### src/rtl/exp_align_ctrl.sv
// Exponent-alignment controller for the FP adder datapath.
// Picks the larger-exponent operand, loads the clamped exponent difference
// into an external down counter and right-shifts the smaller mantissa one
// bit per cycle until the counter reports zero.
module exp_align_ctrl #(
    parameter int unsigned MAX_SHIFT = 26
) (
    input  logic        clk,
    input  logic        rst,
    input  logic        start,
    input  logic [7:0]  exp_a,
    input  logic [7:0]  exp_b,
    input  logic [23:0] mant_a,
    input  logic [23:0] mant_b,
    output logic        busy,
    output logic        done,
    output logic        swapped,
    output logic [7:0]  exp_out,
    output logic [23:0] mant_big,
    output logic [25:0] mant_small,
    output logic        sticky,
    output logic [7:0]  cnt_entrada,
    output logic        cnt_load,
    output logic        cnt_countDown,
    input  logic [7:0]  cnt_Ediff
);

    localparam logic [7:0] MaxShift = 8'(MAX_SHIFT);

    typedef enum logic [1:0] {StIdle, StLoad, StShift, StDone} state_e;

    state_e      state_q, state_d;
    logic        swapped_q;
    logic [7:0]  exp_q;
    logic [7:0]  diff_q;
    logic [23:0] mant_big_q;
    logic [25:0] mant_small_q;
    logic        sticky_q;
    logic        a_ge_b;
    logic        accept;

    assign a_ge_b = (exp_a >= exp_b);
    assign accept = (state_q == StIdle) && start;

    // State register
    always_ff @(posedge clk) begin
        if (rst) begin
            state_q <= StIdle;
        end else begin
            state_q <= state_d;
        end
    end

    // Next state and counter handshake; load and countDown are decoded from
    // mutually exclusive states so they can never overlap.
    always_comb begin
        state_d       = state_q;
        cnt_load      = 1'b0;
        cnt_countDown = 1'b0;
        unique case (state_q)
            StIdle: begin
                if (start) begin
                    state_d = StLoad;
                end
            end
            StLoad: begin
                cnt_load = 1'b1;
                state_d  = StShift;
            end
            StShift: begin
                if (cnt_Ediff != 8'd0) begin
                    cnt_countDown = 1'b1;
                end else begin
                    state_d = StDone;
                end
            end
            StDone: begin
                state_d = StIdle;
            end
            default: begin
                state_d = StIdle;
            end
        endcase
    end

    // Operand capture on accepted start, then one alignment shift per countDown
    always_ff @(posedge clk) begin
        if (rst) begin
            swapped_q    <= 1'b0;
            exp_q        <= 8'd0;
            diff_q       <= 8'd0;
            mant_big_q   <= 24'd0;
            mant_small_q <= 26'd0;
            sticky_q     <= 1'b0;
        end else if (accept) begin
            sticky_q <= 1'b0;
            if (a_ge_b) begin
                swapped_q    <= 1'b0;
                exp_q        <= exp_a;
                diff_q       <= exp_a - exp_b;
                mant_big_q   <= mant_a;
                mant_small_q <= {mant_b, 2'b00};
            end else begin
                swapped_q    <= 1'b1;
                exp_q        <= exp_b;
                diff_q       <= exp_b - exp_a;
                mant_big_q   <= mant_b;
                mant_small_q <= {mant_a, 2'b00};
            end
        end else if (cnt_countDown) begin
            mant_small_q <= mant_small_q >> 1;
            sticky_q     <= sticky_q | mant_small_q[0];
        end
    end

    // Status and result outputs
    always_comb begin
        busy        = (state_q != StIdle);
        done        = (state_q == StDone);
        swapped     = swapped_q;
        exp_out     = exp_q;
        mant_big    = mant_big_q;
        mant_small  = mant_small_q;
        sticky      = sticky_q;
        cnt_entrada = (diff_q > MaxShift) ? MaxShift : diff_q;
    end

endmodule
### config.mk
export PLATFORM = ihp-sg13g2
export DESIGN_NAME = exp_align_ctrl
export DESIGN_NICKNAME = d
export VERILOG_FILES = /design/src/rtl/exp_align_ctrl.sv
export SDC_FILE = /design/constraint.sdc
export NUM_CORES = 1
export LEC_CHECK = 0
export ABC_AREA = 1
export BUFFER_PORTS_ARGS = -buffer_cell sg13g2_buf_2
export CORE_MARGIN = 20
export CORE_UTILIZATION = 50
export DETAILED_ROUTE_END_ITERATION = 8
export PLACE_DENSITY = 0.86
export REMOVE_ABC_BUFFERS = 1
export SLEW_MARGIN = 20
export SYNTH_ARGS = -nofsm -noshare
export SYNTH_HDL_FRONTEND = slang
export SYNTH_SLANG_ARGS = --single-unit
### constraint.sdc
create_clock -name clk -period 2.5 [get_ports clk]
set_input_delay 0.125 -clock clk [delete_from_list [all_inputs] [get_ports clk]]
set_output_delay 0.125 -clock clk [all_outputs]
set_load 0.005 [all_outputs]
==> reports/results.txt, run 1 <==
Status: finished with violations
Failing checks: max-fanout violations
FF+latch area: 0.00343 mm2
Synth Flop Type: dfrbpq_1
Max-fanout violation count: 1
Fill cell count: 775
Clock slew at reported path FFs: 30 ps
Max VDD drop: 0.0111 V
Via count: 4,311
Nets: 863
Power share of the clock group: 25.4%
Slew HR: 87.5%
Data required, critical path: 2700 ps
RSZ-0062 raised after global routing: no
Slew @ Worst Pin: 314 ps
Starting density of the core: 52.3%
Worst Hold End: mant_big[17]$_SDFFE_PP0P_
Average cell area after synthesis: 13.7 um2
Crit path DAT: 1810 ps
Hold WS: 16.9 ps
Core footprint: 0.0143 mm2
Tapcells: 0
Worst R2R Start: state_q[0]$_SDFFE_PP0P_
CTS tree: done
Syn. warnings: 1
Synth Cell Area: 0.00748 mm2
Clock tree sinks: 70
Power Internal: 2.44 mW
Synthesis-stage register bit count: 70
GP Congestion: 0.577
Reg-to-reg endpoint: mant_small[10]$_SDFFE_PP0P_
Min-Delay Path Depth: 3
Die Height: 162 um
Max Slew Vio Count: 0
WL per Instance: 22.8 um
Leak: 335 nW
Fraction of layout cells with a size suffix above 1: 22.5%
DIE AREA: 0.0263 mm2
Sequential power share: 55.7%
Setup ws final: 887 ps
Row cnt: 31
Endpoints failing hold: 0
DP HPWL: 14,900 um
Vias per cell: 5.42
Htree depth: 4
Critical Path Start: state_q[0]$_SDFFE_PP0P_
Synth cell types: 28
Synth area leaders: dfrbpq_1, o21ai_1, a21oi_1
Post-CTS setup repair buffer count: 0
Max-Cap Viols: 0
Via count of the first global-routing pass: 4,368
Antenna Cells: 0
CTS root buffer: buf_4
CTS Buf Count: 17
Port Buffer Count: 143
Pre-CTS setup slack: 670 ps
Cts repair resizes: 0
R2r setup slk: 890 ps
Ports: 147
Final setup skew: 3.85 ps
Die Wd: 162 um
Total routed wirelength: 18,100 um
Post-Synthesis Cells: 545
Crit. End Element: flop
Metal2 WL: 9500 um
Metal4 WL: 645 um
Largest net degree at the start of global routing: 17
Gr ovfl total: 0
Final period util: 64.5%
CP max FO: 8
Achievable Freq: 620 MHz
Multi-input logic area: 0.00336 mm2
Post-synthesis sequential area ratio: 45.9%
ANT nets after route: 0
Total track usage: 9.35%
CP Launch Type: flop
DRC viols: 0
Hold Buf Count CTS: 2
Initial DRC count: 279
Net Sw Power: 734 uW
Min-delay src: mant_a[17]
Worst hold path type: in2reg
Clock Latency Late Sink: 330 ps
PD cells: 328 mW/mm2
Combinational fraction of design power: 18.9%
Crit path kind: reg2reg
Post-synth top area cell: dfrbpq_1
R2R cell count: 9
Metal3 WL post-DR: 8000 um
CTS max path bufs: 2
First-pass GRT wire length: 28,200 um
Clock period minus worst slack: 1610 ps
Area grow syn2layout: 29.8%
Initial antenna violation count: 0
Detailed Routing Iterations Pass 1: 4
Sw Ratio: 23.1%
Yosys top cell area share: 45.9%
Final setup viols: 0
[cell families after synthesis]
group                  share of synthesized area, %
AND/OR/NAND/NOR                                21.6
AO/OA/AOI/OAI                                  22.2
buffers and inverters                          8.96
flip-flops                                     45.9
XOR/XNOR                                       1.17
other                                         0.194
[registers in the layout, summed over array words and instances (netlist names)]
signal	count
state_q	2
exp_out	8
swapped	1
mant_small	26
mant_big	24
diff_q	8
sticky	1
[power by group through the flow]
stage                     Combinational, mW  Clock [mW]  Sequential [mW]
final                                 0.599       0.808             1.77
after global routing                  0.674       0.873             1.78
after CTS                             0.599       0.823             1.77
after detailed placement              0.592           0             1.79
after global placement                0.569           0             1.78
after floorplan                       0.302           0             1.77
[through the flow]
step / power, mW / area [um2] / std cells / setup TNS, ps / utilization (%)
6_report: 3.18 / 9700 / 796 / 0 / 67.9
5_1_grt: 3.33 / 9700 / 796 / 0 / 67.9
4_1_cts: 3.19 / 9690 / 795 / 0 / 67.8
3_5_place_dp: 2.38 / 9210 / 766 / 0 / 64.4
3_3_place_gp: 2.35 / 9210 / 766 / 0 / 64.4
2_1_floorplan: 2.07 / 7590 / 579 / -365 / -
[placed cells by master, fill, tap and decap left out, types with 10 or more instances in the layout]
cell type,instances
o21ai_1,99
buf_2,143
tiehi,70
nand2_1,57
buf_1,44
nor3_1,21
dfrbpq_1,70
nor2_1,81
inv_1,52
nand2b_1,11
buf_8,16
a21oi_1,74
nand3_1,10
[cell usage after synthesis (4+ instances only)]
| cell type | instances |
|---|---|
| nand2_2 | 9 |
| buf_4 | 4 |
| nor2_2 | 5 |
| inv_2 | 4 |
| nand2b_1 | 11 |
| nand2_1 | 57 |
| nor2_1 | 81 |
| dfrbpq_1 | 70 |
| a21oi_1 | 74 |
| nand3_1 | 10 |
| a22oi_1 | 7 |
| inv_1 | 42 |
| o21ai_1 | 99 |
| nor3_1 | 21 |
| buf_1 | 20 |
| buf_2 | 9 |
[metal layers]
layer / share of wire, % / track usage (%)
Metal2: 52 / 23.9
Metal3: 44 / 14.3
Metal4: 3.6 / 0.454
Metal5: 0.0055 / 0
[area by class of cell]
| type | count | share of cell area (%) |
|---|---|---|
| flip-flops and latches | 70 | 35.3 |
| multi-input cells | 389 | 34.7 |
| repair buffers | 190 | 17.2 |
| tie cells | 73 | 5.46 |
| clock buffers | 17 | 4.04 |
| inverters | 47 | 2.77 |
| clock inverters | 10 | 0.561 |
[critical path, stage by stage (launching register included)]
cell and delay, ps:
dfrbpq_1 210, nor2_1 110, nand2_1 250, buf_1 200
buf_1 150, buf_1 140, buf_1 160, nor3_1 140
a21oi_1 50, a21oi_1 70
[worst max path at each step]
stage | to | cells after the start
2_1_floorplan | exp_out[1]$_SDFFE_PP0P_ | 7
3_3_place_gp | mant_small[6]$_SDFFE_PP0P_ | 17
3_5_place_dp | mant_small[15]$_SDFFE_PP0P_ | 17
4_1_cts | mant_small[9]$_SDFFE_PP0P_ | 9
5_1_grt | mant_small[10]$_SDFFE_PP0P_ | 9
6_report | mant_small[10]$_SDFFE_PP0P_ | 9
(Power assumes the default switching activity.)
==> inputs of run 2 (changes only) <==
- ABC_AREA: 1 -> 0
- PLACE_DENSITY: 0.86 -> 0.85
- clock period: 2.5 -> 1.5 ns (I/O delays scaled with it)
==> reports/results.txt, run 2 <==
Final setup viols: 0 (unchanged)
Final instance area: 0.0105 mm2 (was 0.00970 mm2)
Htree depth: 4 (unchanged)
ANT nets after route: 0 (unchanged)
Max-fanout violation count: 1 (unchanged)
Clock Latency Late Sink: 330 ps (about the same)
Power Internal: 4.08 mW (was 2.44 mW)
Leak: 367 nW (was 335 nW)
Top cells by count, synth: nor2_1, dfrbpq_1, a21oi_1 (was o21ai_1, nor2_1, a21oi_1)
Syn. warnings: 1 (unchanged)
RSZ-0062 raised after global routing: no (unchanged)
Tapcells: 0 (unchanged)
Total track usage: 9.17% (was 9.35%)
CP max-delay cell: nor2_1 (was nand2_1)
Worst hold path type: in2reg (unchanged)
Starting density of the core: 52.6% (was 52.3%)
Die Wd: 167 um (was 162 um)
Sw Ratio: 21.3% (was 23.1%)
Clock period minus worst slack: 1380 ps (was 1610 ps)
DP HPWL: 15,800 um (was 14,900 um)
Post-synthesis sequential area ratio: 42.7% (was 45.9%)
Synth Flop Type: dfrbpq_1 (unchanged)
CP max stage delay: 320 ps (was 250 ps)
Synth cell types: 33 (was 28)
DIE AREA: 0.0278 mm2 (was 0.0263 mm2)
Hold WS: 24.5 ps (was 16.9 ps)
Die Height: 167 um (was 162 um)
Core footprint: 0.0153 mm2 (was 0.0143 mm2)
CTS tree: done (unchanged)
Clock tree sinks: 70 (unchanged)
Power Total: 5.19 mW (was 3.18 mW)
R2R cell count: 6 (was 9)
Cells after DPL: 765 (was 766)
Top cell by count, worst path: nor2_1 (was buf_1)
Net Sw Power: 1.10 mW (was 734 uW)
First-pass GRT wire length: 29,400 um (was 28,200 um)
Cell Chain, Critical Path: or2_1 > nor2_1 > buf_2 > buf_1 > nor2_1 > nor3_1 (was nor2_1 > nand2_1 > buf_1 > buf_1 > buf_1 > buf_1 > nor3_1 > a21oi_1 > a21oi_1)
Max-Cap Viols: 0 (unchanged)
Post-Synthesis Cells: 529 (was 545)
Data required, critical path: 1690 ps (was 2700 ps)
Ports: 147 (unchanged)
Most common cell after layout, fill and taps aside: buf_2 (unchanged)
Via count: 4,447 (was 4,311)
Initial DRC count: 319 (was 279)
Fraction of layout cells with a size suffix above 1: 24.7% (was 22.5%)
Status: finished with violations (unchanged)
Sequential power share: 54.0% (was 55.7%)
Slew @ Worst Pin: 388 ps (was 314 ps)
Most frequent cells in the layout: buf_2, nor2_1, dfrbpq_1, tiehi, a21oi_1 (was buf_2, o21ai_1, nor2_1, a21oi_1)
Total routed wirelength: 19,200 um (was 18,100 um)
Critical Path Start: state_q[0]$_SDFFE_PP0P_ (unchanged)
Detailed Routing Iterations Pass 1: 4 (unchanged)
WL per Instance: 24.2 um (was 22.8 um)
Setup TNS: 0 ps (unchanged)
Post-synth top area cell: dfrbpq_1 (unchanged)
Antenna Cells: 0 (unchanged)
Failing checks: max-fanout violations (unchanged)
DRC viols: 0 (unchanged)
Worst Hold End: exp_out[7]$_SDFFE_PP0P_ (was mant_big[17]$_SDFFE_PP0P_)
Final period util: 92.3% (was 64.5%)
Largest net degree at the start of global routing: 17 (unchanged)
CTS Buf Count: 17 (unchanged)
Worst R2R Start: state_q[0]$_SDFFE_PP0P_ (unchanged)
Final setup skew: 4.14 ps (was 3.85 ps)
Final non-filler cell total: 793 (was 796)
Gr ovfl total: 0 (unchanged)
Initial antenna violation count: 0 (unchanged)
Vias per cell: 5.61 (was 5.42)
Post-CTS setup repair buffer count: 0 (unchanged)
Clock slew at reported path FFs: 30 ps (about the same)
PD cells: 495 mW/mm2 (was 328 mW/mm2)
Reg-to-reg endpoint: mant_big[4]$_SDFFE_PP0P_ (was mant_small[10]$_SDFFE_PP0P_)
Via count of the first global-routing pass: 4,436 (was 4,368)
Min-Delay Path Depth: 3 (unchanged)
Most common cell in the netlist: nor2_1 (was o21ai_1)
Crit path DAT: 1580 ps (was 1810 ps)
Nets: 860 (was 863)
Synthesis-stage register bit count: 70 (unchanged)
Combinational fraction of design power: 19.6% (was 18.9%)
CTS max path bufs: 2 (unchanged)
CP max FO: 8 (unchanged)
GP Congestion: 0.595 (was 0.577)
Area grow syn2layout: 30.6% (was 29.8%)
Yosys top cell area share: 42.7% (was 45.9%)
Achievable Freq: 722 MHz (was 620 MHz)
Endpoints failing hold: 0 (unchanged)
Max FFs per register: 26 (unchanged)
Post-DP Area: 0.0100 mm2 (was 0.00921 mm2)
R2r setup slk: 120 ps (was 890 ps)
CP Launch Type: flop (unchanged)
Average cell area after synthesis: 15.2 um2 (was 13.7 um2)
Port Buffer Count: 143 (unchanged)
Power share of the clock group: 26.4% (was 25.4%)
Crit. End Element: flop (unchanged)
Max VDD drop: 0.0109 V (was 0.0111 V)
Synth Cell Area: 0.00803 mm2 (was 0.00748 mm2)
Synth area leaders: dfrbpq_1, mux2_1, nor2_1 (was dfrbpq_1, o21ai_1, a21oi_1)
Row cnt: 32 (was 31)
Slew HR: 84.5% (was 87.5%)
Max Slew Vio Count: 0 (unchanged)
Crit path kind: reg2reg (unchanged)
Min-delay src: exp_b[7] (was mant_a[17])
CTS root buffer: buf_4 (unchanged)
run 2: layout make-up:
type / count / area [um2]
Tie cell: 73 / 530
Inverter: 11 / 59.9
Fill cell: 741 / 4790
Multi-Input combinational cell: 408 / 4130
Clock buffer: 17 / 392
Sequential cell: 70 / 3430
Timing Repair Buffer: 204 / 1890
Clock inverter: 10 / 54.4
run 2: power groups by stage:
stage	clock network, mW	logic (mW)	registers (mW)
floorplan	0	0.569	2.81
global placement	0	0.973	2.82
detailed placement	0	1.01	2.83
CTS	1.40	1.01	2.80
global route	1.47	1.11	2.81
finish	1.37	1.01	2.80
run 2: logic make-up after synthesis:
family / Yosys count / synth area share [%]
compound gates: 91 / 10.6
xor+xnor: 7 / 1.27
buf+inv: 49 / 5.72
flops: 70 / 42.7
mux: 59 / 13.6
other cells: 2 / 0.181
simple gates: 251 / 25.9
run 2: worst max-delay path: cells and delay by family (launching register included):
| kind | cells | cell delay [ps] |
|---|---|---|
| buf+inv | 2 | 360 |
| flops | 1 | 210 |
| simple gates | 4 | 670 |
run 2: repair_timing:
| action | CTS | global route |
|---|---|---|
| hold buffers | 0 | 1 |
| gates resized for setup | 0 | 1 |
| setup endpoints to repair | 0 | 1 |
| endpoints found under the hold margin | 0 | 1 |
run 2: how the worst max path moves through the flow:
stage / slack [ps] / endpoint
after CTS: 120 / mant_small[1]$_SDFFE_PP0P_
after global placement: 90 / mant_small[25]$_SDFFE_PP0P_
after global routing: 7 / mant_small[18]$_SDFFE_PP0P_
final: 120 / mant_big[4]$_SDFFE_PP0P_
after floorplan: -970 / diff_q[6]$_SDFFE_PP0P_
after detailed placement: -2 / mant_big[10]$_SDFFE_PP0P_
run 2: through the flow:
step | util, % | setup slack (ps)
after floorplan | - | -972
after global placement | 65.6 | 85.5
after detailed placement | 65.6 | -2.29
after CTS | 68.5 | 121
after global routing | 68.6 | 6.62
final | 68.6 | 115
run 2: per-layer routing:
layer,global-route usage [%],up-vias,wire (um)
Metal1,-,2281,-
Metal2,23.4,2010,10100
Metal3,14.1,154,8400
Metal4,0.274,2,755
Metal5,0,-,1
==> inputs of run 3 (changes only) <==
- CORE_UTILIZATION: 50 -> 54
- PLACE_DENSITY: 0.85 -> 0.9
==> reports/results.txt, run 3 (synthesis gave the netlist of run 2 again) <==
Clock period minus worst slack: 1280 ps (was 1380 ps)
Crit path DAT: 1480 ps (was 1580 ps)
Cell Chain, Critical Path: or2_1 > nor2_1 > buf_2 > buf_2 > buf_1 > nor2_1 > nor3_1 (was or2_1 > nor2_1 > buf_2 > buf_1 > nor2_1 > nor3_1)
Worst hold path type: in2reg (unchanged)
CP max stage delay: 220 ps (was 320 ps)
Cts repair resizes: 0 (unchanged)
Pre-CTS setup slack: -75.1 ps (was -2.29 ps)
Initial DRC count: 286 (was 319)
Slew HR: 88.3% (was 84.5%)
CTS root buffer: buf_4 (unchanged)
Via count: 4,371 (was 4,447)
CTS max path bufs: 2 (unchanged)
Power Total: 5.17 mW (was 5.19 mW)
DP HPWL: 16,000 um (was 15,800 um)
Clock Latency Late Sink: 340 ps (was 330 ps)
Nets: 854 (was 860)
Total routed wirelength: 19,500 um (was 19,200 um)
Final setup viols: 0 (unchanged)
Antenna Cells: 0 (unchanged)
Max Slew Vio Count: 0 (unchanged)
Port Buffer Count: 143 (unchanged)
RSZ-0062 raised after global routing: no (unchanged)
CTS Buf Count: 17 (unchanged)
PD cells: 495 mW/mm2 (about the same)
Endpoints failing hold: 0 (unchanged)
Achievable Freq: 780 MHz (was 722 MHz)
Vias per cell: 5.55 (was 5.61)
Slew @ Worst Pin: 293 ps (was 388 ps)
CP max-delay cell: dfrbpq_1 (was nor2_1)
Max-Cap Viols: 0 (unchanged)
Failing checks: max-fanout violations (unchanged)
WL per Instance: 24.7 um (was 24.2 um)
DIE AREA: 0.0262 mm2 (was 0.0278 mm2)
GP Congestion: 0.566 (was 0.595)
Clock slew at reported path FFs: 30 ps (about the same)
Area grow syn2layout: 29.9% (was 30.6%)
Post-DP Area: 0.00997 mm2 (was 0.0100 mm2)
Final period util: 85.5% (was 92.3%)
Crit. End Element: flop (unchanged)
Ports: 147 (unchanged)
Die Wd: 162 um (was 167 um)
Clock tree sinks: 70 (unchanged)
Status: finished with violations (unchanged)
Largest net degree at the start of global routing: 17 (unchanged)
DRC viols: 0 (unchanged)
CP Launch Type: flop (unchanged)
Final setup skew: 3.32 ps (was 4.14 ps)
Final instance area: 0.0104 mm2 (was 0.0105 mm2)
Gr ovfl total: 0 (unchanged)
CTS tree: done (unchanged)
CP max FO: 8 (unchanged)
Most common cell after layout, fill and taps aside: buf_2 (unchanged)
Fraction of layout cells with a size suffix above 1: 24.9% (was 24.7%)
Detailed Routing Iterations Pass 1: 5 (was 4)
Core footprint: 0.0142 mm2 (was 0.0153 mm2)
Starting density of the core: 56.4% (was 52.6%)
Post-CTS setup repair buffer count: 0 (unchanged)
Via count of the first global-routing pass: 4,379 (was 4,436)
Crit path kind: reg2reg (unchanged)
Data required, critical path: 1690 ps (about the same)
Die Height: 162 um (was 167 um)
Max VDD drop: 0.00776 V (was 0.0109 V)
Row cnt: 31 (was 32)
Htree depth: 4 (unchanged)
Setup ws final: 218 ps (was 115 ps)
Tapcells: 0 (unchanged)
Max FFs per register: 26 (unchanged)
ANT nets after route: 0 (unchanged)
Total track usage: 9.98% (was 9.17%)
Initial antenna violation count: 0 (unchanged)
Leak: 305 nW (was 367 nW)
Max-fanout violation count: 1 (unchanged)
Most frequent cells in the layout: buf_2, nor2_1, dfrbpq_1, tiehi, a21oi_1 (unchanged)
First-pass GRT wire length: 29,800 um (was 29,400 um)
## run 3: path summary, 6_finish.rpt
| check | start | end | slack [ps] | cells after the start |
|---|---|---|---|---|
| max | state_q[1]$_SDFFE_PP0P_ | mant_big[17]$_SDFFE_PP0P_ | 220 | 7 |
| min | exp_b[7] | exp_out[7]$_SDFFE_PP0P_ | 20 | 3 |
| max reg2reg | state_q[1]$_SDFFE_PP0P_ | mant_big[17]$_SDFFE_PP0P_ | 220 | 7 |
| min reg2reg | sticky$_SDFFE_PP0P_ | sticky$_SDFFE_PP0P_ | 300 | 2 |
## run 3: where the power goes
group,switching (mW),internal (mW),total (mW)
Sequential,0.0709,2.73,2.80
Combinational,0.492,0.515,1.01
Clock,0.533,0.824,1.36
Total,1.10,4.07,5.17
## run 3: layout make-up
type,instances,area (um2)
multi-input combinational,408,4120
fill,668,3800
sequential,70,3430
timing repair buffer,198,1840
tie,73,530
clock buffer,17,392
inverter,11,59.9
clock inverter,10,54.4
## run 3: critical path: cells and delay by family (launching register included)
family | cells | cell delay (ps)
DFF | 1 | 220
and+or+nand+nor | 4 | 450
buffers and inverters | 3 | 480
## run 3: metal layers
layer	routed length [um]	share of wire [%]	track usage [%]
Metal2	10300	53	26.2
Metal3	8280	43	14.8
Metal4	856	4.4	0.296
Metal5	0	0	0
## run 3: timing repair
action / in CTS / in global routing
hold endpoints to repair: 3 / 0
hold buffers: 1 / 0
endpoints found under the setup margin: 0 / 0
## run 3: stage by stage
step | TNS (ps) | util (%) | cells | hold WS [ps]
5_1_grt | 0 | 73.3 | 787 | 7.58
3_3_place_gp | 0 | 70.0 | 759 | 269
2_1_floorplan | -54170 | - | 562 | 128
6_report | 0 | 73.3 | 787 | 19.0
4_1_cts | 0 | 73.3 | 787 | 0.862
3_5_place_dp | -599 | 70.0 | 759 | 288
